$ cat config.mk
export PLATFORM = ihp-sg13g2
export DESIGN_NAME = ff_step_clock_ctrl
export DESIGN_NICKNAME = d
export VERILOG_FILES = /design/src/rtl/ff_step_clock_ctrl.sv
export SDC_FILE = /design/constraint.sdc
export NUM_CORES = 1
export LEC_CHECK = 0
export ABC_AREA = 1
export BUFFER_PORTS_ARGS = -buffer_cell sg13g2_buf_2
export CAP_MARGIN = 20
export CORE_ASPECT_RATIO = 0.6
export CORE_MARGIN = 24
export CORE_UTILIZATION = 35
export CTS_CLUSTER_SIZE = 6
export DETAILED_ROUTE_END_ITERATION = 7
export PLACE_DENSITY_LB_ADDON = 0.15
export SYNTH_ARGS = -nofsm -noshare
export SYNTH_HDL_FRONTEND = slang
export SYNTH_SLANG_ARGS = --single-unit
$ cat constraint.sdc
create_clock -name clk -period 2 [get_ports clk]
set_input_delay 0.1 -clock clk [delete_from_list [all_inputs] [get_ports clk]]
set_output_delay 0.1 -clock clk [all_outputs]
set_load 0.005 [all_outputs]
$ cat src/rtl/ff_step_clock_ctrl.sv
// Step-pulse generator for the lab flip-flop bank: debounced step/stop buttons
// drive single, burst, and free-run clock-enable sequencing.
module ff_step_clock_ctrl #(
    parameter int DEBOUNCE_CYCLES = 50000,
    parameter int PRESCALE        = 5000000,
    parameter int CNT_W           = 8
) (
    input  logic             clk,
    input  logic             rst_n,
    input  logic             btn_step_n,
    input  logic             btn_stop_n,
    input  logic [1:0]       mode,
    input  logic [3:0]       burst_len,
    output logic             step_pulse,
    output logic             busy,
    output logic [1:0]       state,
    output logic [CNT_W-1:0] step_count
);

    localparam int DW = (DEBOUNCE_CYCLES > 2) ? $clog2(DEBOUNCE_CYCLES) : 1;
    localparam int PW = (PRESCALE > 2) ? $clog2(PRESCALE) : 1;
    localparam logic [DW-1:0] DMAX = DW'(DEBOUNCE_CYCLES - 1);
    localparam logic [PW-1:0] PMAX = PW'(PRESCALE - 1);

    typedef enum logic [1:0] {
        IDLE  = 2'b00,
        BURST = 2'b01,
        RUN   = 2'b10
    } state_e;

    // Bit 0 is the step button, bit 1 the stop button.
    logic [1:0]         raw;
    logic [1:0]         sync1_q, sync2_q;
    logic [1:0]         smp;
    logic [1:0]         deb_q, deb_d;
    logic [1:0]         press_q, press_d;
    logic [1:0][DW-1:0] dcnt_q, dcnt_d;

    state_e             state_q, state_d;
    logic [3:0]         rem_q, rem_d;
    logic [PW-1:0]      presc_q, presc_d;
    logic               pulse_q, pulse_d;
    logic [CNT_W-1:0]   count_q, count_d;

    logic               press_step, press_stop, tick;

    assign raw = {btn_stop_n, btn_step_n};
    assign smp = ~sync2_q;

    always_comb begin
        deb_d  = deb_q;
        dcnt_d = '0;
        for (int i = 0; i < 2; i++) begin
            if (smp[i] != deb_q[i]) begin
                if (dcnt_q[i] == DMAX) begin
                    deb_d[i] = smp[i];
                end else begin
                    dcnt_d[i] = dcnt_q[i] + 1'b1;
                end
            end
        end
        press_d = deb_d & ~deb_q;
    end

    assign press_step = press_q[0];
    assign press_stop = press_q[1];
    assign tick       = (presc_q == PMAX);

    // Prescaler stays at zero in IDLE, so every BURST/RUN entry starts fresh.
    always_comb begin
        state_d = state_q;
        rem_d   = rem_q;
        presc_d = '0;
        pulse_d = 1'b0;
        unique case (state_q)
            IDLE: begin
                if (press_step && !press_stop) begin
                    case (mode)
                        2'b00: pulse_d = 1'b1;
                        2'b01: begin
                            if (burst_len != 4'd0) begin
                                rem_d   = burst_len;
                                state_d = BURST;
                            end
                        end
                        2'b10: state_d = RUN;
                        default: ;
                    endcase
                end
            end
            BURST, RUN: begin
                if (press_step || press_stop) begin
                    state_d = IDLE;
                end else begin
                    presc_d = tick ? '0 : presc_q + 1'b1;
                    if (tick) begin
                        pulse_d = 1'b1;
                        if (state_q == BURST) begin
                            rem_d = rem_q - 4'd1;
                            if (rem_q == 4'd1) state_d = IDLE;
                        end
                    end
                end
            end
            default: state_d = IDLE;
        endcase
    end

    assign count_d = count_q + CNT_W'(pulse_d);

    always_ff @(posedge clk) begin
        if (!rst_n) begin
            sync1_q <= 2'b11;
            sync2_q <= 2'b11;
            deb_q   <= '0;
            dcnt_q  <= '0;
            press_q <= '0;
            state_q <= IDLE;
            rem_q   <= '0;
            presc_q <= '0;
            pulse_q <= 1'b0;
            count_q <= '0;
        end else begin
            sync1_q <= raw;
            sync2_q <= sync1_q;
            deb_q   <= deb_d;
            dcnt_q  <= dcnt_d;
            press_q <= press_d;
            state_q <= state_d;
            rem_q   <= rem_d;
            presc_q <= presc_d;
            pulse_q <= pulse_d;
            count_q <= count_d;
        end
    end

    assign step_pulse = pulse_q;
    assign busy       = (state_q != IDLE);
    assign state      = state_q;
    assign step_count = count_q;

endmodule

Word-level counts from Yosys, hierarchy flattened:

Cells that the tools add are included.

* bits in registers: 78
* bits of input ports: 10
* output and inout port bits: 12

* add/sub/neg operators: 5
* eq/ne operators: 21
* mux-type cells: 24
* bitwise operators: 7
* reduce and logical (&&, ||, !) cells: 14

Operators by type and width (count)
* $add A16 B1 Y16 const B: 2
* $eq A16 B16 Y1 const B: 2
* $mux W4: 6
* $add A23 B1 Y23 const B: 1
* $eq A23 B23 Y1 const B: 1
* $mux W2: 6
* $ne A3 B3 Y1 const B: 4
* $ne A2 B2 Y1 const B: 5
* $add A8 B1 Y8: 1
* $mux W1: 8
* $pmux W2 S2: 2
* $pmux W4 S2: 1
* $reduce_and A7 Y1: 1
* $reduce_and A6 Y1: 1
* $reduce_or A3 Y1: 2
* $eq A2 B1 Y1 const B: 2
* $eq A2 B2 Y1 const B: 2
* $eq A4 B1 Y1 const B: 1
* $logic_not A2 Y1: 2
* $not A1 Y1: 4
* $not A2 Y2: 2
* $reduce_bool A2 Y1: 2
* $reduce_bool A4 Y1: 1
* $reduce_or A4 Y1: 1
* other kinds (10): 11

Depth between registers and ports, before layout:

Gate-level depths: netlist of run 1.

* word-level depth: 6
* depth in mapped cells: 18
* gate-level depth less buffers: 18

Least setup slack after synthesis of run 1:

OpenSTA, ideal clock, no wires.

* kind: reg2reg
* start point: register presc_q[0]
* end point: register presc_q[22]
* setup time: 0.119 ns
* arrival time: 1.471 ns
* setup slack: 0.410 ns
* cell stages (with the launch flop): 12
* buffers on the path: 0
* period minus slack after synthesis: 1.590 ns
* path through: dfrbpq_1 -> nand2_2 -> nor3_2 -> nand4_1 -> nor3_2 -> nand4_1 -> nor3_2 -> nand3_1 -> nor3_2 -> nand2_2 -> nand2_2 -> nor2b_2

* word-level cells in the longest chain between the ends: 2
* elaborated cells on any way between the ends: 3
* classes of those cells: add/sub: 1; eq/ne: 1; reduce/logical: 1

RTL lines
* start, declared: RTL line 41 `logic [PW-1:0] presc_q, presc_d;`
* start signal, assigned: RTL line 131 `presc_q <= presc_d;`
* parallel branches: the longest is 2 deep, another holds $add A23 B1 Y23

Parallel ways; which one is timed is not known.
A chain may end at the register's enable or synchronous reset.

Worst setup path in the final report of run 1:

Same ends and word-level chain as after synthesis.

==> impl_metrics.py, run 1 <==
metrics = {
    "status": {
        "status": "complete, but fails checks",
        "violations": "fanout limit",
    },
    "routing": {
        "drc": 0,
        "drt-total-wl_mm": 9.422,
        "wl_per_cell_um": 17.10,
        "ant_nets": 0,
        "drtIter0Drc": 72,
        "drtPass1Iterations": 4,
        "via_count": 2827,
        "vias_per_cell": 5.131,
    },
    "place": {
        "pre_cts_ws_ps": 134.8,
        "gp_congestion": 0.4788,
        "io_buffers": 21,
        "dp_hpwl_mm": 7.242,
    },
    "finish": {
        "layout_commonest_cell": "nor2_1",
        "drive_gt1_frac": 0.1143,
        "antenna_cells": 0,
        "syn_to_final_growth_pct": 23.91,
        "final_cell_mix": "82 x nor2_1, 78 x dfrbpq_1, 78 x tiehi, 65 x inv_1, 64 x nor3_1",
        "layout.nets": 561,
    },
    "clock_tree": {
        "clock_latency_ps": 290,
        "path_clk_slew_ps": 30,
        "clock-sinks": 78,
        "cts_root_buf": "buf_8",
        "cts_tree": "built",
        "htree_levels": 4,
        "cts_max_path_buffers": 2,
        "cts_buffers": 17,
    },
    "run": {
        "max_cap_violations": 0,
    },
    "yosys": {
        "synth.distinct_cells": 24,
        "ys_ff_latch": 78,
        "syn_inst": 427,
        "netlist_area_um2": 6677,
        "yosys_warnings": 1,
        "yosysSeqAreaShare": 0.5723,
        "avgSynthCellArea_um2": 15.64,
        "synth_flop_cell": "dfrbpq_1",
    },
    "timing": {
        "layout_min_cycle_time_ps": 1799,
        "finalSetupViolCount": 0,
        "fin_skew_ps": 3.255,
        "hold_viol_final": 0,
        "fin_crit_sh": 0.8996,
        "drv_slew": 0,
        "slew_headroom": 0.9111,
        "hold_slack_ps": 17.30,
        "fmax_ghz": 0.5558,
        "drv_fanout": 1,
        "fin_ws_ps": 200.9,
        "worst_pin_slew_ps": 222.9,
    },
    "floorplanning": {
        "coreArea_um2": 18170,
        "die_w_um": 226.3,
        "dieArea_um2": 35070,
        "nWellTaps": 0,
        "dieHeight_um": 155.0,
        "rows": 27,
        "start_util": 0.3674,
        "ioPinCount": 22,
    },
    "worst_setup_path": {
        "start_kind": "flip-flop",
        "required_ps": 2170,
        "worst-path-max-fanout": 4,
        "path_class": "reg2reg",
        "worstPathArrival_ps": 1970,
        "cp-end-kind": "flip-flop",
    },
    "global_route": {
        "grt_pass1_vias": 2955,
        "grt_max_degree": 17,
        "globalRouteOverflowTotal": 0,
        "grt_first_pass_wirelength_mm": 16.01,
        "grt_usage": 0.03956,
        "antenna_found_initial": 0,
    },
    "power_and_ir_drop": {
        "pwr_density_cell_nw_per_um2": 471.5,
        "p_leak_nw": 656.6,
        "worst_ir_drop_vdd_uv": 23770,
    },
    "worst_hold_path": {
        "hold_class": "in2reg",
    },
}
## layout make-up
class	instances	area, um2
multi-input combinational	277	2455
inverter	63	342.9
tie	78	566.1
sequential	78	3821
clock inverter	2	10.89
timing repair buffer	36	328.4
clock buffer	17	749.3
fill	1095	9901
## worst paths after layout
path	depth (start not counted)	from	to	slack [ps]
setup reg to reg	13	presc_q[0]	presc_q[22]	200
hold reg to reg	1	sync1_q[0]	sync2_q[0]	260
setup / recovery	13	presc_q[0]	presc_q[22]	200
hold / removal	2	rst_n	sync1_q[1]	20
## sequential cells by signal, indices dropped and copies added (netlist names)
| signal | cells |
|---|---|
| step_count | 8 |
| step_pulse | 1 |
| presc_q | 23 |
| state | 2 |
| dcnt_q | 32 |
| sync2_q | 2 |
| press_q | 2 |
| sync1_q | 2 |
| rem_q | 4 |
| deb_q | 2 |
## cells in the mapped netlist, drive strengths merged, types with 4 or more instances
cell,number,area [um2]
xnor2,4,58.06
nand3,9,81.65
buf,8,58.06
nand2b,5,45.36
nand4,5,54.43
dfrbpq,78,3821
nor2b,18,188.7
nor2,84,616.9
nor4,11,119.8
nand2,41,315.7
a21oi,14,127.0
inv,63,342.9
nor3,70,678.6
o21ai,8,72.58
## stage by stage
step                power (W)  instances  instance area (um2)  setup TNS (ps)  utilization
detailed placement   0.002221        527                 7441               0       0.4094
global route         0.004014        551                 8274          -9.576       0.4552
CTS                  0.003938        548                 8234               0       0.4530
finish               0.003901        551                 8274               0       0.4552
floorplan            0.002196        504                 7236               0            -
global placement     0.002220        527                 7441               0       0.4094
## critical path, cell delays in order, from the launching register on
cell and delay (ps):
dfrbpq_1 200, nand2_2 70, nor3_2 120, nand4_1 130
buf_2 110, nor3_2 120, nand4_1 200, nor3_2 160
nand3_1 120, buf_4 100, nor3_2 140, nand2_2 80
nand2_2 30, nor2b_2 90
## cell families (layout without fill, tap and decap cells)
| family | Yosys count | in the layout | share of synthesized area |
|---|---|---|---|
| simple gates | 250 | 250 | 0.3258 |
| flops | 78 | 78 | 0.5723 |
| buf+inv | 71 | 118 | 0.06005 |
| compound gates | 22 | 22 | 0.02989 |
| xor+xnor | 5 | 5 | 0.01087 |
| other cells | 1 | 78 | 0.001087 |
## per-layer routing
metal,track usage,wire (um),vias up
Metal5,0,0,-
Metal4,0,67,0
Metal3,0.07704,4969,24
Metal2,0.08114,4385,1201
Metal1,-,-,1602
## what timing repair did
action | CTS | global route
setup endpoints to repair | 0 | 9
setup buffers | 0 | 3
hold endpoints to repair | 2 | 0
hold buffers | 2 | 0
resized for setup | 0 | 2
## report_power, final
part	switching, W	internal, W
combinational	0.0000549	0.0000268
sequential	0.00000592	0.00212
clock	0.000497	0.00120
No activity file was read; power rests on OpenSTA's default activity.
==> run 2: changes to the inputs <==
CELL_PAD_IN_SITES_DETAIL_PLACEMENT = 1   (was not set)
CELL_PAD_IN_SITES_GLOBAL_PLACEMENT = 1   (was not set)
clock period = 1.75 ns   (was 2 ns; I/O delays follow)
==> impl_metrics.py, run 2 (same netlist as run 1, synthesis figures left out) <==
metrics = {
    "clock_tree": {
        "clock-sinks": 78,
        "cts_max_path_buffers": 2,
        "cts_tree": "built",
        "clock_latency_ps": 300,
        "cts_buffers": 17,
        "htree_levels": 4,
        "cts_root_buf": "buf_8",
        "path_clk_slew_ps": 30,
    },
    "worst_setup_path": {
        "worst-path-max-fanout": 4,
        "slowest_stage": "dfrbpq_1",
        "cp-end-kind": "flip-flop",
        "worst_path_most_repeated_cell": "nor3_2",
        "required_ps": 1930,
        "critPathMaxStageDelay_ps": 190,
        "path_cells": "nand2_2 > nor3_2 > nand4_1 > nor3_2 > nand4_1 > nor3_2 > nand3_1 > buf_4 > nor3_2 > nand2_2 > nand2_2 > nor2b_2",
        "worstPathArrival_ps": 1830,
        "start_kind": "flip-flop",
        "path_buf_inv": 1,
        "path_class": "reg2reg",
        "crit_family": "simple AND/OR/NAND/NOR gates",
    },
    "finish": {
        "antenna_cells": 0,
        "final_area_um2": 8575,
        "syn_to_final_growth_pct": 28.42,
        "largest_register": "dcnt_q",
        "final_cell_mix": "81 x nor2_1, 78 x tiehi, 77 x dfrbpq_1, 64 x nor3_1, 62 x inv_1",
        "layout.nets": 589,
        "fillerInstances": 1277,
        "largest_reg_flops": 32,
        "drive_gt1_frac": 0.1520,
        "layout_commonest_cell": "nor2_1",
        "stdcell_count": 579,
    },
    "routing": {
        "route.metal4.wl_um": 55,
        "metal3_length_mm": 5.576,
        "ant_nets": 0,
        "drt-total-wl_mm": 11.11,
        "vias_per_cell": 5.123,
        "drc": 0,
        "drtIter0Drc": 60,
        "drtPass1Iterations": 4,
        "via_count": 2966,
        "route.top_layer_used": "Metal4",
        "wl_per_cell_um": 19.18,
        "wl_metal2_mm": 5.476,
    },
    "place": {
        "dp_hpwl_mm": 8.379,
        "io_buffers": 21,
        "dp_cells": 535,
        "gp_congestion": 0.4791,
        "placed_area_um2": 7503,
    },
    "global_route": {
        "grt_pass1_vias": 3242,
        "grt_first_pass_wirelength_mm": 18.37,
        "globalRouteOverflowTotal": 0,
        "grt_usage": 0.04511,
        "antenna_found_initial": 0,
        "grt_max_degree": 17,
    },
    "power_and_ir_drop": {
        "switchingPower_w": 0.0006503,
        "pwr-share-comb": 0.022,
        "p_seq_frac": 0.543,
        "p_leak_nw": 586.0,
        "swShare": 0.1454,
        "pwr_density_cell_nw_per_um2": 521.6,
        "intPower_w": 0.003822,
        "worst_ir_drop_vdd_uv": 19480,
        "clkPwrFrac": 0.435,
    },
    "timing": {
        "drv_slew": 0,
        "fin_crit_sh": 0.9453,
        "fmax_ghz": 0.6045,
        "worst_pin_slew_ps": 335.8,
        "slew_headroom": 0.8661,
        "drv_fanout": 1,
        "layout_min_cycle_time_ps": 1654,
        "hold_viol_final": 0,
        "finalSetupViolCount": 0,
        "fin_skew_ps": 4.292,
    },
    "floorplanning": {
        "dieHeight_um": 155.0,
        "ioPinCount": 22,
        "rows": 27,
        "nWellTaps": 0,
        "coreArea_um2": 18170,
        "start_util": 0.3674,
        "die_w_um": 226.3,
        "dieArea_um2": 35070,
    },
    "worst_hold_path": {
        "hold_class": "in2reg",
    },
    "run": {
        "max_cap_violations": 0,
    },
    "status": {
        "violations": "fanout limit",
        "status": "complete, but fails checks",
    },
}
[run 2: cell count changes in the layout (fill, tap and decap cells not counted), sizes merged]
cell         change
buf             +27
dlygate4sd3      +1
[run 2: power by group through the flow]
stage | Clock [W] | Sequential, W | Combinational [W]
after detailed placement | 0 | 0.00245 | 0.0000918
after global placement | 0 | 0.00245 | 0.0000894
after global routing | 0.00208 | 0.00243 | 0.000114
after floorplan | 0 | 0.00245 | 0.0000633
after CTS | 0.00199 | 0.00243 | 0.0000968
final | 0.00195 | 0.00243 | 0.0000985
[run 2: cell type report]
class	count	area, um2	area share
multi-input cells	277	2535	0.2956
clock inverters	2	10.89	0.001270
tie cells	78	566.1	0.06602
inverters	63	348.4	0.04063
clock buffers	17	749.3	0.08739
flip-flops and latches	78	3823	0.4458
repair buffers	64	542.5	0.06327
[run 2: layer usage]
layer / vias up / global-route usage
Metal1: 1665 / -
Metal2: 1291 / 0.09416
Metal3: 10 / 0.08660
Metal4: 0 / 0
Metal5: - / 0
[run 2: final timing paths]
| check | from | endpoint | slack, ps | cells after the start |
|---|---|---|---|---|
| max | presc_q[1] | presc_q[22] | 100 | 12 |
| min | rst_n | sync1_q[1] | 20 | 2 |
| max reg2reg | presc_q[1] | presc_q[22] | 100 | 12 |
| min reg2reg | sync1_q[0] | sync2_q[0] | 270 | 1 |
[run 2: through the flow]
step           utilization  total power [W]  setup TNS [ps]  worst slack (ps)  hold WS, ps
4_1_cts             0.4589         0.004517               0             5.741        11.57
3_5_place_dp        0.4128         0.002541          -198.9            -98.04        249.6
3_3_place_gp        0.4128         0.002538               0             4.560        248.2
6_report            0.4718         0.004473               0             95.71        15.36
5_1_grt             0.4718         0.004617          -235.0            -60.92        23.12
2_1_floorplan            -         0.002510               0             159.5        184.3
[run 2: timing repair]
item                       CTS  global route
hold buffers                 3             0
hold endpoints to repair     3             0
setup endpoints to repair    4            15
pin swaps                    0             5
resized for setup            6            21
setup buffers                1            21
==> run 3: changes to the inputs <==
HOLD_SLACK_MARGIN = 0.03   (was not set)
==> impl_metrics.py, run 3 (same netlist as run 1, synthesis figures left out) <==
metrics = {
    "floorplanning": {
        "start_util": 0.3674,
        "ioPinCount": 22,
        "rows": 27,
        "nWellTaps": 0,
        "die_w_um": 226.3,
        "dieArea_um2": 35070,
        "dieHeight_um": 155.0,
        "coreArea_um2": 18170,
    },
    "run": {
        "max_cap_violations": 0,
    },
    "worst_setup_path": {
        "path_class": "reg2reg",
        "required_ps": 1930,
        "cp-end-kind": "flip-flop",
        "worst-path-max-fanout": 4,
        "start_kind": "flip-flop",
        "worstPathArrival_ps": 1830,
    },
    "power_and_ir_drop": {
        "p_seq_frac": 0.542,
        "p_leak_nw": 584.5,
        "pwr_density_cell_nw_per_um2": 519.2,
        "swShare": 0.1455,
        "switchingPower_w": 0.0006513,
        "total_power_w": 0.004478,
        "worst_ir_drop_vdd_uv": 19480,
        "pwr-share-comb": 0.023,
        "clkPwrFrac": 0.435,
        "intPower_w": 0.003826,
    },
    "finish": {
        "largest_reg_flops": 32,
        "largest_register": "dcnt_q",
        "ff_latch_area_um2": 3823,
        "antenna_cells": 0,
        "stdcell_count": 582,
        "drive_gt1_frac": 0.1512,
        "layout.nets": 592,
        "layout_commonest_cell": "nor2_1",
        "multi_input_area_um2": 2535,
        "syn_to_final_growth_pct": 29.16,
        "fillerInstances": 1272,
        "final_area_um2": 8624,
        "final_cell_mix": "81 x nor2_1, 78 x tiehi, 77 x dfrbpq_1, 64 x nor3_1, 62 x inv_1",
    },
    "timing": {
        "hold_slack_ps": 65.20,
        "worst_pin_slew_ps": 336.0,
        "fin_ws_ps": 98.43,
        "hold_viol_final": 0,
        "fmax_ghz": 0.6055,
        "fin_crit_sh": 0.9438,
        "finalSetupViolCount": 0,
        "fin_skew_ps": 4.331,
        "drv_slew": 0,
        "drv_fanout": 1,
        "slew_headroom": 0.8660,
        "layout_min_cycle_time_ps": 1652,
    },
    "worst_hold_path": {
        "hold_class": "in2reg",
    },
    "clock_tree": {
        "cts_root_buf": "buf_8",
        "cts_buffers": 17,
        "clock_latency_ps": 300,
        "cts_max_path_buffers": 2,
        "htree_levels": 4,
        "clock-sinks": 78,
        "cts_tree": "built",
        "path_clk_slew_ps": 30,
    },
    "routing": {
        "via_count": 2966,
        "drtIter0Drc": 55,
        "ant_nets": 0,
        "drtPass1Iterations": 4,
        "drc": 0,
        "wl_per_cell_um": 19.13,
        "vias_per_cell": 5.096,
        "drt-total-wl_mm": 11.14,
    },
    "status": {
        "status": "complete, but fails checks",
        "violations": "fanout limit",
    },
    "place": {
        "dp_cells": 535,
        "dp_hpwl_mm": 8.379,
        "io_buffers": 21,
        "pre_cts_ws_ps": -98.04,
        "gp_congestion": 0.4791,
        "placed_area_um2": 7503,
    },
    "global_route": {
        "globalRouteOverflowTotal": 0,
        "grt_pass1_vias": 3253,
        "grt_first_pass_wirelength_mm": 18.44,
        "grt_usage": 0.04522,
        "grt_max_degree": 17,
        "antenna_found_initial": 0,
    },
}
[run 3: changes by cell type in the layout (fill, tap and decap cells not counted), sizes merged]
cell	previous run	this run
dlygate4sd3	3	6
[run 3: area by class of cell]
cell class	instances	area share
Clock buffer	17	0.08689
Clock inverter	2	0.001262
Inverter	63	0.04040
Multi-Input combinational cell	277	0.2939
Sequential cell	78	0.4433
Tie cell	78	0.06564
Timing Repair Buffer	67	0.06859
[run 3: through the flow]
stage / utilization / TNS [ps]
after floorplan: - / 0
after global placement: 0.4128 / 0
after detailed placement: 0.4128 / -198.9
after CTS: 0.4616 / 0
after global routing: 0.4745 / -231.7
final: 0.4745 / 0
[run 3: routing by layer]
layer | global-route usage | share of wire | wire length [um]
Metal5 | 0 | 0 | 0
Metal4 | 0 | 0.0043 | 48
Metal3 | 0.08670 | 0.50 | 5592
Metal2 | 0.09454 | 0.49 | 5494
[run 3: final timing paths]
check	from	to	slack, ps	cells after the start
setup / recovery	presc_q[1]	presc_q[22]	100	12
hold / removal	mode[0]	state[1]	70	4
setup reg to reg	presc_q[1]	presc_q[22]	100	12
hold reg to reg	sync1_q[0]	sync2_q[0]	270	1
[run 3: timing repair]
item | in CTS | in global routing
hold endpoints to repair | 5 | 0
setup buffers | 1 | 21
endpoints found under the setup margin | 4 | 15
resized for setup | 6 | 21
pin swaps | 0 | 5
hold buffers | 6 | 0
[run 3: critical path: stages, from the launching register on]
cell	delay [ps]
dfrbpq_1	190
nand2_2	70
nor3_2	110
nand4_1	170
nor3_2	130
nand4_1	160
nor3_2	120
nand3_1	110
buf_4	110
nor3_2	140
nand2_2	90
nand2_2	40
nor2b_2	90
[run 3: power groups by stage]
stage | Clock [W] | Combinational, W | Sequential, W
after floorplan | 0 | 0.0000633 | 0.00245
after global placement | 0 | 0.0000894 | 0.00245
after detailed placement | 0 | 0.0000918 | 0.00245
after CTS | 0.00199 | 0.000101 | 0.00243
after global routing | 0.00208 | 0.000118 | 0.00243
final | 0.00195 | 0.000102 | 0.00243
